Note: the PDK is modified. The flow below ran on IHP SG13G2 with a modified .lib file, in which the cells' delays, pin capacitances and power were randomly rescaled. The results are therefore not those of the original IHP SG13G2. The other PDK files (.lef, .gds, wire RC) are unchanged.

===== src/rtl/axi4_stream_if.sv =====
// axi4_stream_if: AXI4-Stream bundle (tvalid/tready/tdata/tkeep/tstrb/tlast/tuser/tdest/tid) with master and slave modports
interface axi4_stream_if #(
    parameter int TDATA_WIDTH = 32,
    parameter int TUSER_WIDTH = 1,
    parameter int TDEST_WIDTH = 1,
    parameter int TID_WIDTH   = 1
) ();
    logic                     tvalid;
    logic                     tready;
    logic [TDATA_WIDTH-1:0]   tdata;
    logic [TDATA_WIDTH/8-1:0] tkeep;
    logic [TDATA_WIDTH/8-1:0] tstrb;
    logic                     tlast;
    logic [TUSER_WIDTH-1:0]   tuser;
    logic [TDEST_WIDTH-1:0]   tdest;
    logic [TID_WIDTH-1:0]     tid;
    modport master (output tvalid, tdata, tkeep, tstrb, tlast, tuser, tdest, tid, input tready);
    modport slave (input tvalid, tdata, tkeep, tstrb, tlast, tuser, tdest, tid, output tready);
endinterface


===== src/rtl/axi4_stream_pkt_gen.sv =====
// axi4_stream_pkt_gen: AXI4-Stream packet source (clk_i, async rst_i, start_i/stop_i, frozen size/amount/gap/tdest/tid config, busy_o, pkts_sent_o, pkt_o master)
module axi4_stream_pkt_gen #(
    parameter int TDATA_WIDTH    = 32,
    parameter int TUSER_WIDTH    = 1,
    parameter int TDEST_WIDTH    = 1,
    parameter int TID_WIDTH      = 1,
    parameter int MAX_PKT_BYTES  = 2048,
    parameter int PKT_SIZE_WIDTH = $clog2(MAX_PKT_BYTES) + 1,
    parameter int CNT_WIDTH      = 16,
    parameter int GAP_WIDTH      = 8
) (
    input  logic                      clk_i,
    input  logic                      rst_i,
    input  logic                      start_i,
    input  logic                      stop_i,
    input  logic [PKT_SIZE_WIDTH-1:0] pkt_size_i,
    input  logic [CNT_WIDTH-1:0]      pkts_amount_i,
    input  logic [GAP_WIDTH-1:0]      gap_i,
    input  logic [TDEST_WIDTH-1:0]    tdest_i,
    input  logic [TID_WIDTH-1:0]      tid_i,
    output logic                      busy_o,
    output logic [CNT_WIDTH-1:0]      pkts_sent_o,
    axi4_stream_if.master             pkt_o
);
    localparam int B = TDATA_WIDTH / 8;
    localparam logic [PKT_SIZE_WIDTH-1:0] B_W   = PKT_SIZE_WIDTH'(B);
    localparam logic [PKT_SIZE_WIDTH-1:0] MAX_W = PKT_SIZE_WIDTH'(MAX_PKT_BYTES);
    typedef enum logic [1:0] {IDLE, SEND, GAP} state_t;
    state_t                    state;
    logic [PKT_SIZE_WIDTH-1:0] cfg_size, word, nw, ns, lw, rem;
    logic [CNT_WIDTH-1:0]      cfg_amount, sent_nxt;
    logic [GAP_WIDTH-1:0]      cfg_gap, gap_cnt;
    logic [TDEST_WIDTH-1:0]    cfg_dest;
    logic [TID_WIDTH-1:0]      cfg_id;
    logic [7:0]                pkt, np, base;
    logic                      stop_pend, tvalid, tlast, sop, n_last;
    logic [TDATA_WIDTH-1:0]    tdata, n_data;
    logic [B-1:0]              tkeep, n_keep;
    logic                      hs, start_ok, done, load, go_gap;
    assign busy_o       = state != IDLE;
    assign pkt_o.tvalid = tvalid;
    assign pkt_o.tdata  = tdata;
    assign pkt_o.tkeep  = tkeep;
    assign pkt_o.tstrb  = tkeep;
    assign pkt_o.tlast  = tlast;
    assign pkt_o.tuser  = TUSER_WIDTH'(sop);
    assign pkt_o.tdest  = cfg_dest;
    assign pkt_o.tid    = cfg_id;
    // The next beat is computed from the (packet, word) pair it will carry; in IDLE the raw inputs stand in for the not-yet-latched config.
    always_comb begin
        hs       = tvalid && pkt_o.tready;
        nw       = (state == SEND && !tlast) ? word + 1'b1 : '0;
        np       = (state == IDLE) ? 8'd0 : (state == SEND && tlast) ? pkt + 8'd1 : pkt;
        ns       = (state == IDLE) ? pkt_size_i : cfg_size;
        lw       = (ns - 1'b1) / B_W;
        rem      = ns % B_W;
        base     = np + 8'(nw * B_W);
        n_last   = nw == lw;
        n_data   = '0;
        n_keep   = '0;
        for (int k = 0; k < B; k++) begin
            n_data[8*k +: 8] = base + 8'(k);
            n_keep[k]        = !n_last || rem == '0 || PKT_SIZE_WIDTH'(k) < rem;
        end
        sent_nxt = pkts_sent_o + 1'b1;
        start_ok = start_i && pkt_size_i != '0 && pkt_size_i <= MAX_W;
        done     = (cfg_amount != '0 && sent_nxt == cfg_amount) || stop_pend || stop_i;
        go_gap   = state == SEND && hs && tlast && !done && cfg_gap != '0;
        load     = (state == IDLE && start_ok)
                || (state == SEND && hs && (!tlast || (!done && cfg_gap == '0)))
                || (state == GAP && !(stop_pend || stop_i) && gap_cnt == GAP_WIDTH'(1));
    end
    always_ff @(posedge clk_i or posedge rst_i) begin
        if (rst_i) begin
            state       <= IDLE;
            cfg_size    <= '0;
            cfg_amount  <= '0;
            cfg_gap     <= '0;
            cfg_dest    <= '0;
            cfg_id      <= '0;
            word        <= '0;
            pkt         <= '0;
            gap_cnt     <= '0;
            stop_pend   <= 1'b0;
            pkts_sent_o <= '0;
            tvalid      <= 1'b0;
            tdata       <= '0;
            tkeep       <= '0;
            tlast       <= 1'b0;
            sop         <= 1'b0;
        end else begin
            tvalid <= load || (tvalid && !(hs && tlast));
            case (state)
                IDLE: begin
                    stop_pend <= 1'b0;
                    if (start_ok) begin
                        cfg_size    <= pkt_size_i;
                        cfg_amount  <= pkts_amount_i;
                        cfg_gap     <= gap_i;
                        cfg_dest    <= tdest_i;
                        cfg_id      <= tid_i;
                        pkts_sent_o <= '0;
                        state       <= SEND;
                    end
                end
                SEND: begin
                    if (stop_i) stop_pend <= 1'b1;
                    if (hs && tlast) begin
                        pkts_sent_o <= sent_nxt;
                        state       <= done ? IDLE : go_gap ? GAP : SEND;
                        gap_cnt     <= cfg_gap;
                    end
                end
                GAP: begin
                    gap_cnt <= gap_cnt - 1'b1;
                    state   <= (stop_pend || stop_i) ? IDLE : load ? SEND : GAP;
                end
                default: state <= IDLE;
            endcase
            if (load || go_gap) pkt <= np;
            if (load) begin
                word  <= nw;
                tdata <= n_data;
                tkeep <= n_keep;
                tlast <= n_last;
                sop   <= nw == '0;
            end
        end
    end
endmodule


===== src/flat_wrapper.sv =====
// flat-port wrapper written by rule: the top's interface ports become plain ports
module axi4_stream_pkt_gen_flat 
#(
    parameter int TDATA_WIDTH    = 32,
    parameter int TUSER_WIDTH    = 1,
    parameter int TDEST_WIDTH    = 1,
    parameter int TID_WIDTH      = 1,
    parameter int MAX_PKT_BYTES  = 2048,
    parameter int PKT_SIZE_WIDTH = $clog2(MAX_PKT_BYTES) + 1,
    parameter int CNT_WIDTH      = 16,
    parameter int GAP_WIDTH      = 8
)
  (clk_i, rst_i, start_i, stop_i, pkt_size_i, pkts_amount_i, gap_i, tdest_i, tid_i, busy_o, pkts_sent_o, pkt_o_tvalid, pkt_o_tdata, pkt_o_tkeep, pkt_o_tstrb, pkt_o_tlast, pkt_o_tuser, pkt_o_tdest, pkt_o_tid, pkt_o_tready);
  axi4_stream_if #(.TDATA_WIDTH(TDATA_WIDTH), .TUSER_WIDTH(TUSER_WIDTH), .TDEST_WIDTH(TDEST_WIDTH), .TID_WIDTH(TID_WIDTH)) pkt_o_i ();
  input  logic clk_i;
  input  logic rst_i;
  input  logic start_i;
  input  logic stop_i;
  input  logic [PKT_SIZE_WIDTH-1:0] pkt_size_i;
  input  logic [CNT_WIDTH-1:0] pkts_amount_i;
  input  logic [GAP_WIDTH-1:0] gap_i;
  input  logic [TDEST_WIDTH-1:0] tdest_i;
  input  logic [TID_WIDTH-1:0] tid_i;
  output logic busy_o;
  output logic [CNT_WIDTH-1:0] pkts_sent_o;
  output wire logic [$bits(pkt_o_i.tvalid)-1:0] pkt_o_tvalid;
  output wire logic [$bits(pkt_o_i.tdata)-1:0] pkt_o_tdata;
  output wire logic [$bits(pkt_o_i.tkeep)-1:0] pkt_o_tkeep;
  output wire logic [$bits(pkt_o_i.tstrb)-1:0] pkt_o_tstrb;
  output wire logic [$bits(pkt_o_i.tlast)-1:0] pkt_o_tlast;
  output wire logic [$bits(pkt_o_i.tuser)-1:0] pkt_o_tuser;
  output wire logic [$bits(pkt_o_i.tdest)-1:0] pkt_o_tdest;
  output wire logic [$bits(pkt_o_i.tid)-1:0] pkt_o_tid;
  input wire logic [$bits(pkt_o_i.tready)-1:0] pkt_o_tready;
  assign pkt_o_tvalid = pkt_o_i.tvalid;
  assign pkt_o_tdata = pkt_o_i.tdata;
  assign pkt_o_tkeep = pkt_o_i.tkeep;
  assign pkt_o_tstrb = pkt_o_i.tstrb;
  assign pkt_o_tlast = pkt_o_i.tlast;
  assign pkt_o_tuser = pkt_o_i.tuser;
  assign pkt_o_tdest = pkt_o_i.tdest;
  assign pkt_o_tid = pkt_o_i.tid;
  assign pkt_o_i.tready = pkt_o_tready;
  axi4_stream_pkt_gen #(.TDATA_WIDTH(TDATA_WIDTH), .TUSER_WIDTH(TUSER_WIDTH), .TDEST_WIDTH(TDEST_WIDTH), .TID_WIDTH(TID_WIDTH), .MAX_PKT_BYTES(MAX_PKT_BYTES), .PKT_SIZE_WIDTH(PKT_SIZE_WIDTH), .CNT_WIDTH(CNT_WIDTH), .GAP_WIDTH(GAP_WIDTH)) u_core (.clk_i(clk_i), .rst_i(rst_i), .start_i(start_i), .stop_i(stop_i), .pkt_size_i(pkt_size_i), .pkts_amount_i(pkts_amount_i), .gap_i(gap_i), .tdest_i(tdest_i), .tid_i(tid_i), .busy_o(busy_o), .pkts_sent_o(pkts_sent_o), .pkt_o(pkt_o_i));
endmodule

===== config.mk =====
export PLATFORM = ihp-sg13g2
export DESIGN_NAME = axi4_stream_pkt_gen_flat
export DESIGN_NICKNAME = d
export VERILOG_FILES = /design/src/rtl/axi4_stream_if.sv /design/src/rtl/axi4_stream_pkt_gen.sv /design/src/flat_wrapper.sv
export SDC_FILE = /design/constraint.sdc
export NUM_CORES = 1
export LEC_CHECK = 0
export BUFFER_PORTS_ARGS = -buffer_cell sg13g2_buf_2
export CAP_MARGIN = 20
export CELL_PAD_IN_SITES_DETAIL_PLACEMENT = 2
export CELL_PAD_IN_SITES_GLOBAL_PLACEMENT = 2
export CORE_ASPECT_RATIO = 1.75
export CORE_UTILIZATION = 42
export CTS_CLUSTER_SIZE = 4
export DETAILED_ROUTE_END_ITERATION = 6
export LIB_FILES = /design/modified/sg13g2_stdcell_typ_1p20V_25C.lib
export PLACE_DENSITY_LB_ADDON = 0.1
export SETUP_SLACK_MARGIN = 0.5
export SLEW_MARGIN = 20
export SYNTH_ARGS = -nofsm -noshare
export SYNTH_HDL_FRONTEND = slang
export SYNTH_SLANG_ARGS = --single-unit

===== constraint.sdc =====
create_clock -name clk_i -period 6.7 [get_ports clk_i]
set_clock_uncertainty 0.1 [all_clocks]
set_input_delay 1.34 -clock clk_i [delete_from_list [all_inputs] [get_ports clk_i]]
set_output_delay 1.34 -clock clk_i [all_outputs]
set_load 0.01 [all_outputs]

===== ihp-sg13g2_excerpts/config.mk =====
# Excerpt of ihp-sg13g2/config.mk
# A value set with ?= is a default, which the design's own settings replace.
export DONT_USE_CELLS += \
sg13g2_lgcp_1 \
sg13g2_sighold \
sg13g2_slgcp_1 \
sg13g2_dfrbp_2
export CORE_MARGIN ?= 17.5
export PLACE_DENSITY ?= 0.65
export MIN_ROUTING_LAYER    ?= Metal2
export MAX_ROUTING_LAYER    ?= Metal5

===== ihp-sg13g2_excerpts/tech.lef =====
# Excerpt of ihp-sg13g2/lef/sg13g2_tech.lef
LAYER Metal2
  TYPE ROUTING ;
  DIRECTION VERTICAL ;
  PITCH 0.48 ;
  WIDTH 0.20 ;
END Metal2
LAYER Metal3
  TYPE ROUTING ;
  DIRECTION HORIZONTAL ;
  PITCH 0.42 ;
  WIDTH 0.20 ;
END Metal3
LAYER Metal4
  TYPE ROUTING ;
  DIRECTION VERTICAL ;
  PITCH 0.48 ;
  WIDTH 0.20 ;
END Metal4
LAYER Metal5
  TYPE ROUTING ;
  DIRECTION HORIZONTAL ;
  PITCH 0.42 ;
  WIDTH 0.20 ;
END Metal5
# Excerpt of ihp-sg13g2/lef/sg13g2_stdcell.lef
SITE CoreSite
  CLASS CORE ;
  SIZE 0.48 BY 3.78 ;
END CoreSite

===== ihp-sg13g2_excerpts/setRC.tcl =====
# Excerpt of ihp-sg13g2/setRC.tcl
# kohm/um and pF/um, for estimates until the routed wires are extracted.
set_layer_rc -layer Metal2 -resistance 2.53519E-03 -capacitance 1.69121E-04
set_layer_rc -layer Metal3 -resistance 1.54329E-03 -capacitance 1.82832E-04
set_layer_rc -layer Metal4 -resistance 6.31424E-04 -capacitance 1.66454E-04
set_layer_rc -layer Metal5 -resistance 6.84051E-04 -capacitance 8.57431E-05
set_wire_rc -signal -resistance 2.07259E-03 -capacitance 1.73072E-04
set_wire_rc -clock -resistance 2.48603E-03 -capacitance 1.44812E-04

===== ihp-sg13g2_excerpts/modified/cells.lib =====
/* Modified .lib (not the original IHP SG13G2 values) */
/* An excerpt, not the whole library; the values are the modified ones that the flow read. It holds,
   for a selection of cell families, the type with the most instances after synthesis of the first
   run. It also covers part of the worst setup path after synthesis of the first run. Some of that
   path's arcs have their delay table, with only the index points near the path's slews and loads.
   Of an arc's conditions, only those that set its delay on the path are kept. Further tables are
   examples, with their first few index points only. Everything else is left out. */
/* /design/modified/sg13g2_stdcell_typ_1p20V_25C.lib (modified) */
library (sg13g2_stdcell_typ_1p20V_25C) {
  delay_model : table_lookup;
  capacitive_load_unit (1,pf);
  leakage_power_unit : "1pW";
  time_unit : "1ns";
  voltage_unit : "1V";
  input_threshold_pct_fall : 50;
  input_threshold_pct_rise : 50;
  nom_voltage : 1.2;
  output_threshold_pct_fall : 50;
  output_threshold_pct_rise : 50;
  slew_lower_threshold_pct_fall : 20;
  slew_lower_threshold_pct_rise : 20;
  slew_upper_threshold_pct_fall : 80;
  slew_upper_threshold_pct_rise : 80;
  power_lut_template (POWER_7x7ds1) {
    variable_1 : input_transition_time;
    variable_2 : total_output_net_capacitance;
  }
  lu_table_template (TIMING_DELAY_7x7ds1) {
    variable_1 : input_net_transition;
    variable_2 : total_output_net_capacitance;
  }
  power_lut_template (passive_POWER_7x1ds1) {
    variable_1 : input_transition_time;
  }
  cell (sg13g2_a21oi_1) {
    area : 9.072;
    cell_leakage_power : 258.718;
    pin (Y) {
      direction : "output";
      function : "!((A1*A2)+B1)";
      max_capacitance : 0.3;
      timing () {
        related_pin : "A1";
        timing_sense : negative_unate;
        timing_type : combinational;
        cell_rise (TIMING_DELAY_7x7ds1) {
          index_1 ("0.0186, 0.0966, 0.174");
          index_2 ("0.001, 0.0234, 0.039");
          values ( \
            "0.0464411, 0.176916, 0.266049", \
            "0.0719213, 0.20905, 0.298603", \
            "0.0858692, 0.236067, 0.326759" \
          );
        }
      }
    }
    pin (A1) {
      direction : "input";
      capacitance : 0.00268239;
      rise_capacitance : 0.00265747;
      fall_capacitance : 0.00270731;
    }
    pin (A2) {
      direction : "input";
      capacitance : 0.00271405;
      rise_capacitance : 0.00275528;
      fall_capacitance : 0.00267281;
    }
    pin (B1) {
      direction : "input";
      capacitance : 0.00256168;
      rise_capacitance : 0.00262443;
      fall_capacitance : 0.00249893;
    }
  }
  cell (sg13g2_and2_1) {
    area : 9.072;
    cell_leakage_power : 294.485;
    pin (X) {
      direction : "output";
      function : "(A*B)";
      max_capacitance : 0.3;
    }
    pin (A) {
      direction : "input";
      capacitance : 0.00233916;
      rise_capacitance : 0.00234082;
      fall_capacitance : 0.00233748;
    }
    pin (B) {
      direction : "input";
      capacitance : 0.00233323;
      rise_capacitance : 0.00238234;
      fall_capacitance : 0.00228412;
    }
  }
  cell (sg13g2_and4_1) {
    area : 14.5152;
    pin (X) {
      direction : "output";
      function : "(A*B*C*D)";
      max_capacitance : 0.3;
      timing () {
        related_pin : "A";
        timing_sense : positive_unate;
        timing_type : combinational;
        cell_rise (TIMING_DELAY_7x7ds1) {
          index_1 ("0.0186, 0.0966");
          index_2 ("0.001, 0.0234, 0.039");
          values ( \
            "0.154745, 0.267444, 0.329416", \
            "0.19565, 0.309282, 0.371144" \
          );
        }
      }
    }
    pin (A) {
      direction : "input";
      capacitance : 0.00218019;
      rise_capacitance : 0.00216789;
      fall_capacitance : 0.00219249;
    }
    pin (B) {
      direction : "input";
      capacitance : 0.00229613;
      rise_capacitance : 0.00232784;
      fall_capacitance : 0.00226441;
    }
    pin (C) {
      direction : "input";
      capacitance : 0.00229189;
      rise_capacitance : 0.00233217;
      fall_capacitance : 0.00225162;
    }
    pin (D) {
      direction : "input";
      capacitance : 0.00229922;
      rise_capacitance : 0.00234818;
      fall_capacitance : 0.00225025;
    }
  }
  cell (sg13g2_buf_1) {
    area : 7.2576;
    cell_leakage_power : 234.975;
    pin (X) {
      direction : "output";
      function : "A";
      max_capacitance : 0.3;
    }
    pin (A) {
      direction : "input";
      capacitance : 0.00201442;
      rise_capacitance : 0.00204053;
      fall_capacitance : 0.0019883;
    }
  }
  cell (sg13g2_buf_4) {
    area : 14.5152;
    pin (X) {
      direction : "output";
      function : "A";
      max_capacitance : 1.2;
      timing () {
        related_pin : "A";
        timing_sense : positive_unate;
        timing_type : combinational;
        cell_fall (TIMING_DELAY_7x7ds1) {
          index_1 ("0.0186, 0.0966, 0.174");
          index_2 ("0.001, 0.0936");
          values ( \
            "0.100536, 0.2039", \
            "0.160751, 0.265739", \
            "0.200485, 0.308832" \
          );
        }
      }
    }
    pin (A) {
      direction : "input";
      capacitance : 0.00329491;
      rise_capacitance : 0.00343469;
      fall_capacitance : 0.00315515;
    }
  }
  cell (sg13g2_dfrbpq_1) {
    area : 48.9888;
    cell_leakage_power : 1204.82;
    pin (Q) {
      direction : "output";
      function : "IQ";
      max_capacitance : 0.3;
      timing () {
        related_pin : "CLK";
        timing_sense : non_unate;
        timing_type : rising_edge;
        cell_rise (TIMING_DELAY_7x7ds1) {
          index_1 ("0.0186, 0.0966, 0.174");
          index_2 ("0.001, 0.0234");
          values ( \
            "0.143807, 0.203832", \
            "0.178372, 0.238926", \
            "0.201988, 0.26243" \
          );
        }
      }
    }
    pin (CLK) {
      direction : "input";
      capacitance : 0.00290816;
      rise_capacitance : 0.00311782;
      fall_capacitance : 0.00266357;
      internal_power () {
        rise_power (passive_POWER_7x1ds1) {
          index_1 ("0.0186, 0.0966, 0.174");
          values ( \
            "0.0187796, 0.0181228, 0.0181677" \
          );
        }
      }
    }
    pin (D) {
      direction : "input";
      capacitance : 0.0014906;
      rise_capacitance : 0.00148001;
      fall_capacitance : 0.00150121;
    }
    pin (RESET_B) {
      direction : "input";
      capacitance : 0.00534099;
      rise_capacitance : 0.00535142;
      fall_capacitance : 0.0053323;
    }
    ff (IQ,IQN) {
      clear : "RESET_B'";
      clocked_on : "CLK";
      next_state : "D";
    }
  }
  cell (sg13g2_inv_1) {
    area : 5.4432;
    cell_leakage_power : 77.4939;
    pin (Y) {
      direction : "output";
      function : "!(A)";
      max_capacitance : 0.3;
      timing () {
        related_pin : "A";
        timing_sense : negative_unate;
        timing_type : combinational;
        cell_rise (TIMING_DELAY_7x7ds1) {
          index_1 ("0.0186, 0.0966, 0.174");
          index_2 ("0.001, 0.0234, 0.039");
          values ( \
            "0.027968, 0.11546, 0.174266", \
            "0.0541734, 0.173235, 0.234385", \
            "0.0672646, 0.219001, 0.287282" \
          );
        }
      }
    }
    pin (A) {
      direction : "input";
      capacitance : 0.00249468;
      rise_capacitance : 0.0025397;
      fall_capacitance : 0.00244967;
    }
  }
  cell (sg13g2_mux2_1) {
    area : 18.144;
    cell_leakage_power : 504.995;
    pin (X) {
      direction : "output";
      function : "(!S*A0)+(S*A1)";
      max_capacitance : 0.3;
      timing () {
        related_pin : "A0";
        timing_sense : positive_unate;
        timing_type : combinational;
        cell_fall (TIMING_DELAY_7x7ds1) {
          index_1 ("0.0186, 0.0966, 0.174");
          index_2 ("0.001, 0.0234");
          values ( \
            "0.166187, 0.293463", \
            "0.220219, 0.34936", \
            "0.261153, 0.394172" \
          );
        }
      }
      internal_power () {
        related_pin : "S";
        rise_power (POWER_7x7ds1) {
          index_1 ("0.0186, 0.0966");
          index_2 ("0.001, 0.0234");
          values ( \
            "0.0114367, 0.0119163", \
            "0.0113216, 0.0117769" \
          );
        }
      }
    }
    pin (A0) {
      direction : "input";
      capacitance : 0.00211322;
      rise_capacitance : 0.00214549;
      fall_capacitance : 0.00208094;
    }
    pin (A1) {
      direction : "input";
      capacitance : 0.0021923;
      rise_capacitance : 0.00222444;
      fall_capacitance : 0.00216016;
    }
    pin (S) {
      direction : "input";
      capacitance : 0.00383824;
      rise_capacitance : 0.00387341;
      fall_capacitance : 0.00380306;
    }
  }
  cell (sg13g2_nand2_1) {
    area : 7.2576;
    cell_leakage_power : 114.556;
    pin (Y) {
      direction : "output";
      function : "!(A*B)";
      max_capacitance : 0.3;
      timing () {
        related_pin : "A";
        timing_sense : negative_unate;
        timing_type : combinational;
        cell_rise (TIMING_DELAY_7x7ds1) {
          index_1 ("0.0186, 0.0966");
          index_2 ("0.001, 0.0234, 0.039");
          values ( \
            "0.0218093, 0.0833859, 0.124892", \
            "0.0419574, 0.124332, 0.167319" \
          );
        }
      }
    }
    pin (A) {
      direction : "input";
      capacitance : 0.00199129;
      rise_capacitance : 0.00202007;
      fall_capacitance : 0.00196251;
    }
    pin (B) {
      direction : "input";
      capacitance : 0.0020549;
      rise_capacitance : 0.00213626;
      fall_capacitance : 0.00197354;
    }
  }
  cell (sg13g2_nor2_1) {
    area : 7.2576;
    cell_leakage_power : 192.383;
    pin (Y) {
      direction : "output";
      function : "!(A+B)";
      max_capacitance : 0.3;
    }
    pin (A) {
      direction : "input";
      capacitance : 0.00243254;
      rise_capacitance : 0.00240974;
      fall_capacitance : 0.00245534;
    }
    pin (B) {
      direction : "input";
      capacitance : 0.00233525;
      rise_capacitance : 0.00239422;
      fall_capacitance : 0.00227627;
    }
  }
  cell (sg13g2_nor4_1) {
    area : 10.8864;
    pin (Y) {
      direction : "output";
      function : "!(A+B+C+D)";
      max_capacitance : 0.3;
      timing () {
        related_pin : "B";
        timing_sense : negative_unate;
        timing_type : combinational;
        cell_rise (TIMING_DELAY_7x7ds1) {
          index_1 ("0.0186, 0.0966");
          index_2 ("0.001, 0.0234, 0.039");
          values ( \
            "0.120961, 0.411819, 0.611553", \
            "0.148278, 0.440477, 0.640863" \
          );
        }
      }
    }
    pin (A) {
      direction : "input";
      capacitance : 0.0023894;
      rise_capacitance : 0.00236192;
      fall_capacitance : 0.00241687;
    }
    pin (B) {
      direction : "input";
      capacitance : 0.0024024;
      rise_capacitance : 0.0023951;
      fall_capacitance : 0.0024097;
    }
    pin (C) {
      direction : "input";
      capacitance : 0.00237786;
      rise_capacitance : 0.00238894;
      fall_capacitance : 0.00236678;
    }
    pin (D) {
      direction : "input";
      capacitance : 0.00226607;
      rise_capacitance : 0.00233957;
      fall_capacitance : 0.00219258;
    }
  }
  cell (sg13g2_o21ai_1) {
    area : 9.072;
    cell_leakage_power : 259.612;
    pin (Y) {
      direction : "output";
      function : "!((A1+A2)*B1)";
      max_capacitance : 0.3;
      timing () {
        related_pin : "A1";
        timing_sense : negative_unate;
        timing_type : combinational;
        cell_rise (TIMING_DELAY_7x7ds1) {
          index_1 ("0.0186, 0.0966");
          index_2 ("0.001, 0.0234, 0.039");
          values ( \
            "0.0755309, 0.252699, 0.374012", \
            "0.107744, 0.289316, 0.410949" \
          );
        }
      }
      internal_power () {
        related_pin : "B1";
        rise_power (POWER_7x7ds1) {
          index_1 ("0.0186, 0.0966");
          index_2 ("0.001, 0.0234, 0.039");
          values ( \
            "0.00338323, 0.0044092, 0.00439397", \
            "0.00307685, 0.00393768, 0.00401553" \
          );
        }
      }
    }
    pin (A1) {
      direction : "input";
      capacitance : 0.00246123;
      rise_capacitance : 0.00252885;
      fall_capacitance : 0.00239361;
    }
    pin (A2) {
      direction : "input";
      capacitance : 0.00243864;
      rise_capacitance : 0.0025751;
      fall_capacitance : 0.00230217;
    }
    pin (B1) {
      direction : "input";
      capacitance : 0.00234303;
      rise_capacitance : 0.00240872;
      fall_capacitance : 0.00227734;
    }
  }
  cell (sg13g2_or3_1) {
    area : 12.7008;
    cell_leakage_power : 260.915;
    pin (X) {
      direction : "output";
      function : "(A+B+C)";
      max_capacitance : 0.3;
    }
    pin (A) {
      direction : "input";
      capacitance : 0.00228292;
      rise_capacitance : 0.00229223;
      fall_capacitance : 0.00227362;
    }
    pin (B) {
      direction : "input";
      capacitance : 0.00222431;
      rise_capacitance : 0.00225665;
      fall_capacitance : 0.00219197;
    }
    pin (C) {
      direction : "input";
      capacitance : 0.00211471;
      rise_capacitance : 0.00219946;
      fall_capacitance : 0.00202997;
    }
  }
  cell (sg13g2_or4_1) {
    area : 14.5152;
    pin (X) {
      direction : "output";
      function : "(A+B+C+D)";
      max_capacitance : 0.3;
      timing () {
        related_pin : "C";
        timing_sense : positive_unate;
        timing_type : combinational;
        cell_fall (TIMING_DELAY_7x7ds1) {
          index_1 ("0.0186, 0.0966, 0.174");
          index_2 ("0.001, 0.0234");
          values ( \
            "0.227746, 0.346441", \
            "0.262855, 0.382426", \
            "0.292126, 0.412867" \
          );
        }
      }
    }
    pin (A) {
      direction : "input";
      capacitance : 0.00227731;
      rise_capacitance : 0.0022889;
      fall_capacitance : 0.00226572;
    }
    pin (B) {
      direction : "input";
      capacitance : 0.00219749;
      rise_capacitance : 0.00222838;
      fall_capacitance : 0.00216661;
    }
    pin (C) {
      direction : "input";
      capacitance : 0.00216866;
      rise_capacitance : 0.00221353;
      fall_capacitance : 0.00212381;
    }
    pin (D) {
      direction : "input";
      capacitance : 0.00209642;
      rise_capacitance : 0.00218818;
      fall_capacitance : 0.00200465;
    }
  }
  cell (sg13g2_xnor2_1) {
    area : 14.5152;
    cell_leakage_power : 379.796;
    pin (Y) {
      direction : "output";
      function : "!(A^B)";
      max_capacitance : 0.3;
      timing () {
        related_pin : "A";
        timing_sense : positive_unate;
        timing_type : combinational;
        when : "B";
        cell_rise (TIMING_DELAY_7x7ds1) {
          index_1 ("0.0186, 0.0966, 0.174");
          index_2 ("0.001, 0.0234");
          values ( \
            "0.114492, 0.221218", \
            "0.163139, 0.271411", \
            "0.196415, 0.306431" \
          );
        }
      }
    }
    pin (A) {
      direction : "input";
      capacitance : 0.00427256;
      rise_capacitance : 0.00429778;
      fall_capacitance : 0.00424734;
    }
    pin (B) {
      direction : "input";
      capacitance : 0.00386712;
      rise_capacitance : 0.0038833;
      fall_capacitance : 0.00385093;
    }
  }
}

# results with the modified .lib
# == Use of the excerpt's cells after synthesis of the first run ==
# synth_cell_usage
lib_cell,count,total_area_um2
dfrbpq_1,122,5976.6
o21ai_1,97,880.0
nand2_1,78,566.1
mux2_1,64,1161.2
nor2_1,58,420.9
buf_1,48,348.4
xnor2_1,40,580.6
a21oi_1,40,362.9
inv_1,31,168.7
nor4_1,24,261.3
and2_1,17,154.2
or3_1,6,76.2
buf_4,5,72.6
and4_1,4,58.1
or4_1,4,58.1
other types (20),182,2077.1
total,820,13222.9

# == Cell delays on the worst setup path before layout of the first run ==
# OpenSTA, ideal clock, no wires.
# synth_launch
path_kind,input to register
port_arrival_ns,1.3400
# synth_path_arcs
lib_cell,pins,edge_in_out,input_slew_ns,fanout,load_pF,cell_delay_ns
mux2_1,A0 -> X,fall -> fall,0.0000,1,0.0023,0.1606
buf_2,A -> X,fall -> fall,0.0569,6,0.0190,0.1663
or4_1,C -> X,fall -> fall,0.0688,1,0.0032,0.2618
buf_4,A -> X,fall -> fall,0.0585,6,0.0144,0.1464
nor4_1,B -> Y,fall -> rise,0.0442,1,0.0040,0.1685
xor2_1,B -> X,rise -> rise,0.1468,1,0.0022,0.1989
mux2_1,A0 -> X,rise -> rise,0.0792,1,0.0043,0.1970
xnor2_1,A -> Y,rise -> rise,0.0666,1,0.0022,0.1500
and4_1,A -> X,rise -> rise,0.0887,1,0.0078,0.2257
buf_8,A -> X,rise -> rise,0.0782,4,0.0106,0.1426
mux2_1,A0 -> X,rise -> rise,0.0352,1,0.0015,0.1482
# synth_capture
arrival_time_ns,3.3061
required_ns,6.4827
path_slack_ns,3.1766

# results with the modified .lib
==> results of run 1 <==
## per-layer routing
layer	up-vias	part of all wire	global-route usage	routed length, um
Metal1	3207	-	-	-
Metal2	2960	0.63	0.275	19800
Metal3	48	0.36	0.118	11200
Metal4	4	0.0066	0	207
Metal5	-	0.0011	0	33
## critical path: cells and delay by family
| family | cells | cell delay (ns) |
|---|---|---|
| buffers and inverters | 4 | 1.05 |
| AND/OR/NAND/NOR | 5 | 0.74 |
| multiplexers | 1 | 0.35 |
| AO/OA/AOI/OAI | 1 | 0.32 |
| XOR/XNOR | 1 | 0.20 |
## worst paths after layout
check	from	end	slack, ns
max	pkt_size_i[0]	u_core.pkt_o.tdata[2]$_DFFE_PP0P_	3.10
min reg2reg	u_core.pkt_o.tdata[3]$_DFFE_PP0P_	u_core.pkt_o.tdata[3]$_DFFE_PP0P_	0.17
min in group asynchronous	rst_i	u_core.cfg_gap[4]$_DFFE_PP0P_	1.09
min	u_core.pkt_o.tdata[3]$_DFFE_PP0P_	u_core.pkt_o.tdata[3]$_DFFE_PP0P_	0.17
max reg2reg	u_core.pkts_sent_o[1]$_DFFE_PP0P_	u_core.pkt_o.tdata[2]$_DFFE_PP0P_	3.12
max in group asynchronous	rst_i	u_core.pkt_o.tdata[28]$_DFFE_PP0P_	3.94
## state kept, by name, summed over array words and instances, names as in the netlist, 2 cells and up
| name | count |
|---|---|
| u_core.cfg_gap | 8 |
| u_core.state | 2 |
| u_core.pkt_o.tdata | 30 |
| u_core.pkt | 8 |
| u_core.pkts_sent_o | 16 |
| u_core.cfg_amount | 16 |
| u_core.word | 12 |
| u_core.cfg_size | 12 |
| u_core.pkt_o.tkeep | 4 |
| u_core.gap_cnt | 8 |
## synthesized netlist by cell type (6+ instances only)
cell and count:
a21o_1 16, a21oi_1 40, a221oi_1 7, a22oi_1 11, and2_1 17, buf_1 48
buf_2 21, dfrbpq_1 122, inv_1 31, mux2_1 64, nand2_1 78, nand2b_1 15
nand3_1 24, nand4_1 6, nor2_1 58, nor3_1 27, nor4_1 24, o21ai_1 97
or3_1 6, xnor2_1 40, xor2_1 29
## where the power goes
group          switching [mW]  internal (mW)  total (mW)
logic                   0.497          0.605        1.10
registers               0.108           2.23        2.34
clock network           0.282          0.982        1.27
## cells by family after synthesis
group	Yosys count	share of synthesized area
mux	65	0.0893
simple gates	284	0.189
xor+xnor	69	0.0757
flops	122	0.452
buf+inv	109	0.0674
compound gates	171	0.126
## cell type report
| type | instances | area (um^2) | share of cell area |
|---|---|---|---|
| Inverter | 32 | 187 | 0.0120 |
| Timing Repair Buffer | 167 | 1400 | 0.0903 |
| Sequential cell | 122 | 5980 | 0.385 |
| Multi-Input combinational cell | 589 | 6360 | 0.410 |
| Clock buffer | 55 | 1590 | 0.103 |
==> impl_metrics.csv, run 1 <==
group,metric,value,unit
status,outcome,"finished, violations left",
status,violations,"fanout limit",
die,die_h,270,um
sta,timing.slew.headroom,0.817,
clock_tree,tritoncts,"done",
setup_path,cp.required,7.10,ns
cells_and_area,mostFrequentLayoutCells,"122 x dfrbpq_1, 104 x buf_2, 97 x o21ai_1",
routing,post_route_ant_nets,0,
yosys,ys_seq_area_frac,0.452,
yosys,postSynthCellCount,820,
cells_and_area,area.growth.synth_to_final,17.3,%
setup_path,crit_chain,"buf_2 > nor4_1 > nand3_1 > xor2_1 > and3_2 > nor2_1 > nand2_1 > a21oi_1 > buf_1 > buf_1 > buf_1 > mux2_1",
routing,post_drt_via_cell_ratio,6.44,
clock_tree,cts_hold_repair.buffers,0,
grt,global_route.usage.total,0.0939,
die,floorplan.core_area,30800,um^2
grt,grt_first_pass_wirelength,48.7,mm
flow_run,drv.max_cap_violation_count,0,
clock_tree,clk-insertion-delay-late,0.63,ns
yosys,synth_top_cell_area_share,0.452,
sta,report.final.slew_viol_count,0,
worst_hold_path,worstHoldPathType,"reg -> reg",
sta,setup_total_negative_slack,0,ns
cells_and_area,antenna-diode-count,0,
routing,dr_total_vias,6219,
setup_path,critical_path_class,"in -> reg",
clock_tree,root_buffer,"buf_8",
placed_design,post-place-ws,2.45,ns
cells_and_area,fillers,1963,
clock_tree,clk_pin_slew,0.04,ns
die,nWellTaps,0,
power_and_ir_drop,cellLeakagePower,1700,nW
yosys,post_synth_main_area_contributors,"dfrbpq_1 45%, mux2_1 8.8%, o21ai_1 6.7%",
cells_and_area,post_route_cells_drive_above_1_share,0.173,
sta,rsz0062_at_grt,"false",
power_and_ir_drop,p_per_area,303,nW/um^2
die,rows,61,
placed_design,place_inst,910,
sta,timing_worst_slew_pin_value,0.458,ns
placed_design,placedInstanceArea,13900,um^2
grt,pin_count_of_the_biggest_net_entering_global_routing,17,
yosys,ys.warnings.count,1,
routing,postRouteWirelength,31.2,mm
sta,setup_violations_final,0,
routing,dr.first_iter.drc_count,317,
die,boundaryPins,105,
sta,period_share,0.538,
grt,antenna_found_initial,0,
clock_tree,cts.sink_count,122,
cells_and_area,stdcell_count,965,
setup_path,startpoint_type,"input port",
yosys,synth_area_leader_cell,"dfrbpq_1",
yosys,synth.avg_cell_area,16.1,um^2
setup_path,cp_common_cell,"buf_1",
sta,final.hold.worst_slack,0.167,ns
yosys,post_synth_num_cell_types,35,
cells_and_area,final_util,0.504,
power_and_ir_drop,power.ir.vdd_worst,6990,uV
sta,hold_viol_final,0,
sta,pins_over_their_fanout_limit,1,
die,floorplan.die_area,45600,um^2
placed_design,dpl.hpwl,23.9,mm
yosys,synth-seq-cells,122,
grt,grt_pass1_vias,6715,
setup_path,cp.arrival,4.00,ns
setup_path,reg2reg_depth,12,
clock_tree,clockBufferDepth,3,
cells_and_area,layout_commonest_cell,"dfrbpq_1",
placed_design,port_buffers,104,
sta,period_minus_slack,3.60,ns
placed_design,routabilityCongestion,0.500,
routing,wl_per_cell,32.4,um
die,starting_density,0.430,
yosys,synth_ff_type,"dfrbpq_1",
setup_path,timing.critical_path.to_type,"flop",
cells_and_area,finalInstanceArea,15500,um^2
setup_path,cp_slowest_cell,"buf_1",
grt,grt_overflow_total,0,
routing,drc,0,
power_and_ir_drop,totalPowerFinal,4.70,mW
worst_hold_path,hold_path_depth,2,
sta,post-route-worst-setup-slack,3.10,ns
routing,router_iterations_before_antenna_repair,4,
clock_tree,cts_made_buffers,49,
yosys,post_synth_instance_area,13200,um^2
clock_tree,cts.repair_timing.setup_buffer_count,0,
cells_and_area,final_nets,1004,
setup_path,critPathMaxStageDelay,0.35,ns
die,dieWidth,169,um
clock_tree,h_tree_levels,5,
clock_tree,cts_repair_resize_count,0,
setup_path,crit_fanout,8,
sta,fmax,278,MHz
yosys,syn_nets,863,
(Power assumes the default switching activity.)
==> run 2, diff against run 1 <==
--- a/config.mk
+++ b/config.mk
@@ -10,7 +10,7 @@
 export CELL_PAD_IN_SITES_DETAIL_PLACEMENT = 2
 export CELL_PAD_IN_SITES_GLOBAL_PLACEMENT = 2
 export CORE_ASPECT_RATIO = 1.75
-export CORE_UTILIZATION = 42
+export CORE_UTILIZATION = 35
 export CTS_CLUSTER_SIZE = 4
 export DETAILED_ROUTE_END_ITERATION = 6
 export LIB_FILES = /design/modified/sg13g2_stdcell_typ_1p20V_25C.lib
==> constraint.sdc (replaced) <==
create_clock -name clk_i -period 3.06 [get_ports clk_i]
set_clock_uncertainty 0.1 [all_clocks]
set_input_delay 0.612 -clock clk_i [delete_from_list [all_inputs] [get_ports clk_i]]
set_output_delay 0.612 -clock clk_i [all_outputs]
set_load 0.01 [all_outputs]
# results with the modified .lib
==> run 2 against run 1 <==
The flow still finishes with violations (fanout limit). Combinational power rose to 2.7 times the previous value. Critical path depth down 2. Wire length up 6.8%. Worst hold slack worse by 0.085 ns. Die area up 17%. Sequential power up 120%. Clock power up 120%. Core utilization down 5.0 points. Clock-buffer cell count unchanged. Sequential share of layout area down 2.9 points. Via count up 5.4%. Power up 130%. Largest power group unchanged.
==> impl_metrics.csv, run 2 (same netlist as run 1, synthesis figures left out) <==
group,metric,value,unit
setup_path,cp_common_cell,"xnor2_1",
grt,grt_overflow_total,0,
cells_and_area,regMostFlops,"u_core.pkt_o.tdata",
clock_tree,cts.sink_count,122,
die,nWellTaps,0,
sta,setup_total_negative_slack,0,ns
placed_design,dpl.hpwl,25.6,mm
clock_tree,clockBufferDepth,3,
cells_and_area,layout_commonest_cell,"buf_2",
worst_hold_path,hold_path_depth,3,
die,floorplan.core_area,37100,um^2
power_and_ir_drop,cellLeakagePower,2210,nW
worst_hold_path,capture_endpoint_of_the_worst_hold_path,"u_core.cfg_amount[2]$_DFFE_PP0P_",
placed_design,placedInstanceArea,14300,um^2
setup_path,crit_chain,"buf_8 > nand3b_1 > nor3_2 > mux2_2 > xnor2_1 > xnor2_1 > nor4_2 > a22oi_1 > xnor2_1 > mux2_1",
setup_path,cp.required,3.46,ns
sta,period_share,0.834,
status,outcome,"finished, violations left",
die,floorplan.die_area,53100,um^2
setup_path,cp_slowest_cell,"mux2_2",
die,rows,67,
setup_path,crit_fanout,7,
cells_and_area,layout_top_registers,"u_core.pkt_o.tdata: 30 flops, u_core.cfg_amount: 16 flops, u_core.pkts_sent_o: 16 flops",
grt,global_route.usage.total,0.0842,
sta,hold_viol_final,0,
clock_tree,h_tree_levels,5,
clock_tree,clk_pin_slew,0.04,ns
clock_tree,clk-insertion-delay-late,0.63,ns
routing,route.top_layer_used,"Metal4",
routing,metal3WireLength,11.7,mm
setup_path,crit_family,"XOR/XNOR gates",
sta,fmax,392,MHz
worst_hold_path,worstHoldPathType,"in -> reg",
cells_and_area,largest_register_ffs,30,
setup_path,timing.reg2reg.setup_slack,0.51,ns
routing,router_iterations_before_antenna_repair,4,
setup_path,critPathMaxStageDelay,0.37,ns
setup_path,rr_endpoint,"u_core.pkt_o.tdata[15]$_DFFE_PP0P_",
routing,wl_per_cell,31.7,um
grt,grt_first_pass_wirelength,51.2,mm
die,die_h,292,um
setup_path,critical_path_class,"reg -> reg",
sta,timing.slew.headroom,0.826,
cells_and_area,post_route_cells_drive_above_1_share,0.240,
placed_design,routabilityCongestion,0.513,
routing,dr.first_iter.drc_count,330,
routing,wl_metal2,21.1,mm
grt,grt_pass1_vias,6972,
routing,post_route_ant_nets,0,
sta,report.final.slew_viol_count,0,
clock_tree,root_buffer,"buf_8",
routing,wl_metal4,565,um
worst_hold_path,holdCritStartpoint,"pkts_amount_i[2]",
sta,period_minus_slack,2.55,ns
placed_design,port_buffers,104,
cells_and_area,seq_area,6000,um^2
setup_path,cp.arrival,2.95,ns
grt,pin_count_of_the_biggest_net_entering_global_routing,17,
setup_path,timing.critical_path.to_type,"flop",
setup_path,startpoint_type,"flop",
cells_and_area,area.growth.synth_to_final,27.4,%
cells_and_area,final_nets,1090,
clock_tree,tritoncts,"done",
clock_tree,cts_made_buffers,49,
grt,antenna_found_initial,0,
routing,dr_total_vias,6553,
die,starting_density,0.357,
sta,timing_worst_slew_pin_value,0.437,ns
cells_and_area,fillers,2384,
sta,rsz0062_at_grt,"true",
routing,postRouteWirelength,33.4,mm
setup_path,crit_buf_inv,1,
flow_run,drv.max_cap_violation_count,0,
die,boundaryPins,105,
routing,drc,0,
cells_and_area,antenna-diode-count,0,
cells_and_area,mostFrequentLayoutCells,"121 x buf_2, 111 x buf_1, 108 x dfrbpq_1",
power_and_ir_drop,p_per_area,644,nW/um^2
setup_path,reg2reg_depth,10,
status,violations,"fanout limit",
cells_and_area,multi_input_comb_area,6550,um^2
setup_path,regToRegStartpoint,"u_core.state[0]$_DFFE_PP0P_",
sta,pins_over_their_fanout_limit,1,
power_and_ir_drop,power.ir.vdd_worst,9770,uV
die,dieWidth,182,um
routing,post_drt_via_cell_ratio,6.24,
sta,setup_violations_final,0,
cells_and_area,finalInstanceArea,16800,um^2
run 2: changes by cell type in the layout (fill, tap and decap cells not counted), moves of 9 or more:
cell      previous run  this run
nor4_1              24        15
dfrbpq_2             0        14
buf_1               63       111
buf_8               33        46
dfrbpq_1           122       108
buf_2              104       121
nor4_2               1        10
run 2: repair_timing:
| item | CTS | global route |
|---|---|---|
| pin swaps | 16 | 40 |
| endpoints found under the setup margin | 57 | 55 |
| gates cloned | 0 | 0 |
| setup buffers | 26 | 30 |
| hold buffers | 0 | 0 |
| gates resized for setup | 37 | 51 |
run 2: power breakdown:
group          switching (mW)  internal, mW  total, mW
combinational            1.18          1.76       2.95
clock                   0.620          2.15       2.77
sequential              0.237          4.89       5.12
total                    2.04          8.80       10.8
run 2: tightest hold or removal path: cells and delay by family:
kind | cells | cell delay [ns]
buffers and inverters | 1 | 0.09
AND/OR/NAND/NOR | 1 | 0.03
AO/OA/AOI/OAI | 1 | 0.04
run 2: cell type report:
| class | count | share of cell area |
|---|---|---|
| timing repair buffer | 253 | 0.149 |
| sequential | 122 | 0.356 |
| multi-input combinational | 589 | 0.389 |
| clock buffer | 55 | 0.0945 |
| inverter | 32 | 0.0112 |
run 2: how the worst max path moves through the flow:
stage                                                    end  cells past startpoint                   startpoint
after global routing          u_core.pkt_o.tlast$_DFFE_PP0P_                     13  u_core.state[0]$_DFFE_PP0P_
after global placement        u_core.pkt_o.tlast$_DFFE_PP0P_                     10                pkt_size_i[0]
final                     u_core.pkt_o.tdata[15]$_DFFE_PP0P_                     10  u_core.state[0]$_DFFE_PP0P_
after detailed placement  u_core.pkt_o.tdata[21]$_DFFE_PP0P_                     14                pkt_size_i[6]
after floorplan               u_core.pkt_o.tlast$_DFFE_PP0P_                     11                pkt_size_i[3]
after CTS                     u_core.pkt_o.tlast$_DFFE_PP0P_                     11  u_core.state[0]$_DFFE_PP0P_
run 2: metrics by stage:
stage	hold WS, ns	total power [mW]	utilization	cells	setup slack (ns)
6_report	0.0822	10.8	0.454	1051	0.509
5_1_grt	0.0436	11.3	0.454	1051	0.336
2_1_floorplan	0.141	6.96	-	820	0.301
3_5_place_dp	0.158	7.69	0.385	940	-0.196
4_1_cts	0.0483	10.6	0.440	1021	0.503
3_3_place_gp	0.153	7.59	0.385	939	0.209
run 2: metal layers:
metal / vias up / GRT usage
Metal5: - / 0
Metal4: 0 / 0.000507
Metal3: 74 / 0.103
Metal2: 3098 / 0.251
Metal1: 3381 / -
==> run 3, diff against run 2 <==
==> constraint.sdc (replaced) <==
create_clock -name clk_i -period 2.16 [get_ports clk_i]
set_clock_uncertainty 0.1 [all_clocks]
set_input_delay 0.432 -clock clk_i [delete_from_list [all_inputs] [get_ports clk_i]]
set_output_delay 0.432 -clock clk_i [all_outputs]
set_load 0.01 [all_outputs]
# results with the modified .lib
==> run 3 against run 2 <==
The flow finishes with violations (hold timing, fanout limit, setup timing). Register-to-register slack got worse by 1.1 ns. Worst hold slack got worse by 0.086 ns. Critical path depth increased by 5. Cell count increased by 18%. First-iteration DRC count increased by 38%. Critical path type unchanged. Critical endpoint is now u_core.pkts_sent_o[9]$_DFFE_PP0P_. Highest routed layer unchanged.
==> impl_metrics.csv, run 3 (same netlist as run 1, synthesis figures left out) <==
group,metric,value,unit
routing,dr_total_vias,7898,
clock_tree,root_buffer,"buf_8",
setup_path,cp.required,2.56,ns
cells_and_area,layout_top_registers,"u_core.pkt_o.tdata: 30 flops, u_core.cfg_amount: 16 flops, u_core.pkts_sent_o: 16 flops",
grt,antenna_found_initial,0,
power_and_ir_drop,total_switching_power,3.39,mW
grt,pin_count_of_the_biggest_net_entering_global_routing,17,
die,nWellTaps,0,
power_and_ir_drop,seq_power_share,0.433,
setup_path,crit_family,"buffers and inverters",
clock_tree,clk-insertion-delay-late,0.63,ns
placed_design,dpl.hpwl,28.7,mm
grt,grt_overflow_total,0,
sta,post-route-worst-setup-slack,-0.619,ns
die,floorplan.core_area,37100,um^2
power_and_ir_drop,power.ir.vdd_worst,12700,uV
routing,dr.first_iter.drc_count,456,
setup_path,crit_buf_inv,11,
sta,report.final.slew_viol_count,0,
sta,setup_violations_final,111,
setup_path,cp_common_cell,"buf_1",
cells_and_area,area.growth.synth_to_final,56.1,%
setup_path,critPathMaxStageDelay,0.24,ns
setup_path,cp_slowest_cell,"buf_2",
cells_and_area,final_nets,1278,
grt,grt_first_pass_wirelength,61.4,mm
cells_and_area,largest_register_ffs,30,
placed_design,port_buffers,104,
sta,rsz0062_at_grt,"true",
cells_and_area,finalInstanceArea,20600,um^2
sta,fmax,360,MHz
clock_tree,h_tree_levels,5,
status,outcome,"finished, violations left",
power_and_ir_drop,power_switching_share,0.201,
cells_and_area,fillers,2191,
placed_design,post-place-ws,-0.569,ns
clock_tree,cts_made_buffers,49,
sta,period_share,1.29,
clock_tree,tritoncts,"done",
setup_path,crit_fanout,3,
die,starting_density,0.357,
sta,hold_viol_final,1,
routing,postRouteWirelength,43.8,mm
placed_design,placedInstanceArea,15800,um^2
die,die_h,292,um
worst_hold_path,worstHoldPathType,"in -> reg",
die,rows,67,
routing,post_route_ant_nets,0,
routing,router_iterations_before_antenna_repair,4,
clock_tree,cts.sink_count,122,
setup_path,cp.arrival,3.18,ns
power_and_ir_drop,cellLeakagePower,2070,nW
power_and_ir_drop,cell_internal_pwr,13.4,mW
grt,global_route.usage.total,0.102,
sta,final.hold.worst_slack,-0.00413,ns
die,floorplan.die_area,53100,um^2
clock_tree,clockBufferDepth,3,
routing,post_drt_via_cell_ratio,6.36,
sta,pins_over_their_fanout_limit,1,
cells_and_area,antenna-diode-count,0,
die,dieWidth,182,um
status,violations,"hold timing, fanout limit, setup timing",
cells_and_area,post_route_cells_drive_above_1_share,0.297,
routing,drc,0,
cells_and_area,stdcell_count,1241,
setup_path,startpoint_type,"flop",
setup_path,timing.critical_path.to_type,"flop",
clock_tree,clk_pin_slew,0.05,ns
cells_and_area,regMostFlops,"u_core.pkt_o.tdata",
setup_path,critical_path_class,"reg -> reg",
cells_and_area,multi_input_comb_area,6770,um^2
flow_run,drv.max_cap_violation_count,0,
placed_design,place_inst,1088,
placed_design,routabilityCongestion,0.514,
sta,timing_worst_slew_pin_value,0.451,ns
grt,grt_pass1_vias,8035,
cells_and_area,final_util,0.557,
cells_and_area,layout_commonest_cell,"buf_1",
power_and_ir_drop,power.clock.fraction,0.238,
cells_and_area,mostFrequentLayoutCells,"202 x buf_1, 117 x buf_2, 107 x dfrbpq_1",
power_and_ir_drop,combPwrFrac,0.329,
sta,timing.slew.headroom,0.820,
routing,wl_per_cell,35.3,um
setup_path,crit_chain,"nand3_1 > buf_2 > nor3_2 > buf_1 > buf_2 > buf_1 > buf_1 > buf_1 > buf_1 > buf_1 > buf_1 > buf_1 > buf_1 > nand2_1 > o21ai_1",
power_and_ir_drop,p_per_area,814,nW/um^2
cells_and_area,seq_area,6000,um^2
die,boundaryPins,105,
sta,period_minus_slack,2.78,ns
==> run 3: cell count changes in the layout (fill, tap and decap cells not counted), moves of 26 or more <==
cell / change
nand2_1: -27
buf_16: +32
buf_8: +46
nand2_2: +27
buf_1: +91
dlygate4sd3_1: +26
==> run 3: final timing paths <==
path	to	startpoint	slack [ns]	cells past startpoint
max in group asynchronous	u_core.cfg_amount[2]$_DFFE_PP0P_	rst_i	1.13	4
min in group asynchronous	u_core.word[11]$_DFFE_PP0P_	rst_i	0.09	2
min	u_core.cfg_amount[13]$_DFFE_PP0P_	pkts_amount_i[13]	-0.004	2
max	u_core.pkts_sent_o[9]$_DFFE_PP0P_	u_core.pkts_sent_o[1]$_DFFE_PP0P_	-0.62	15
min reg2reg	u_core.pkt_o.tdata[11]$_DFFE_PP0P_	u_core.pkt_o.tdata[11]$_DFFE_PP0P_	0.17	2
max reg2reg	u_core.pkts_sent_o[9]$_DFFE_PP0P_	u_core.pkts_sent_o[1]$_DFFE_PP0P_	-0.62	15
==> run 3: what timing repair did <==
item	in CTS	in global routing
setup buffers	37	33
hold endpoints to repair	25	1
endpoints found under the setup margin	137	138
pin swaps	40	38
hold buffers	25	1
resized for setup	181	56
==> run 3: layout make-up <==
cell class | instances | area share
flip-flops and latches | 122 | 0.291
inverters | 32 | 0.00932
clock buffers | 57 | 0.0778
repair buffers | 441 | 0.294
multi-input cells | 589 | 0.328
==> run 3: per-stage QoR <==
| step | setup TNS, ns | power (mW) |
|---|---|---|
| global route | -42.51 | 17.4 |
| CTS | -12.69 | 16.2 |
| detailed placement | -36.60 | 11.5 |
| finish | -30.10 | 16.8 |
| global placement | -32.90 | 11.3 |
| floorplan | -6.43 | 10.3 |
==> run 3: metal layers <==
metal	global-route usage	wire, um
Metal2	0.308	27500
Metal3	0.120	14700
Metal4	0.00507	1590
Metal5	0	0
==> run 3: power by group through the flow <==
| stage | logic, mW | registers (mW) | clock network (mW) |
|---|---|---|---|
| after CTS | 5.00 | 7.26 | 3.98 |
| final | 5.53 | 7.28 | 4.00 |
| after global routing | 5.92 | 7.34 | 4.14 |
| after global placement | 4.00 | 7.28 | 0 |
| after detailed placement | 4.16 | 7.32 | 0 |
| after floorplan | 3.04 | 7.24 | 0 |
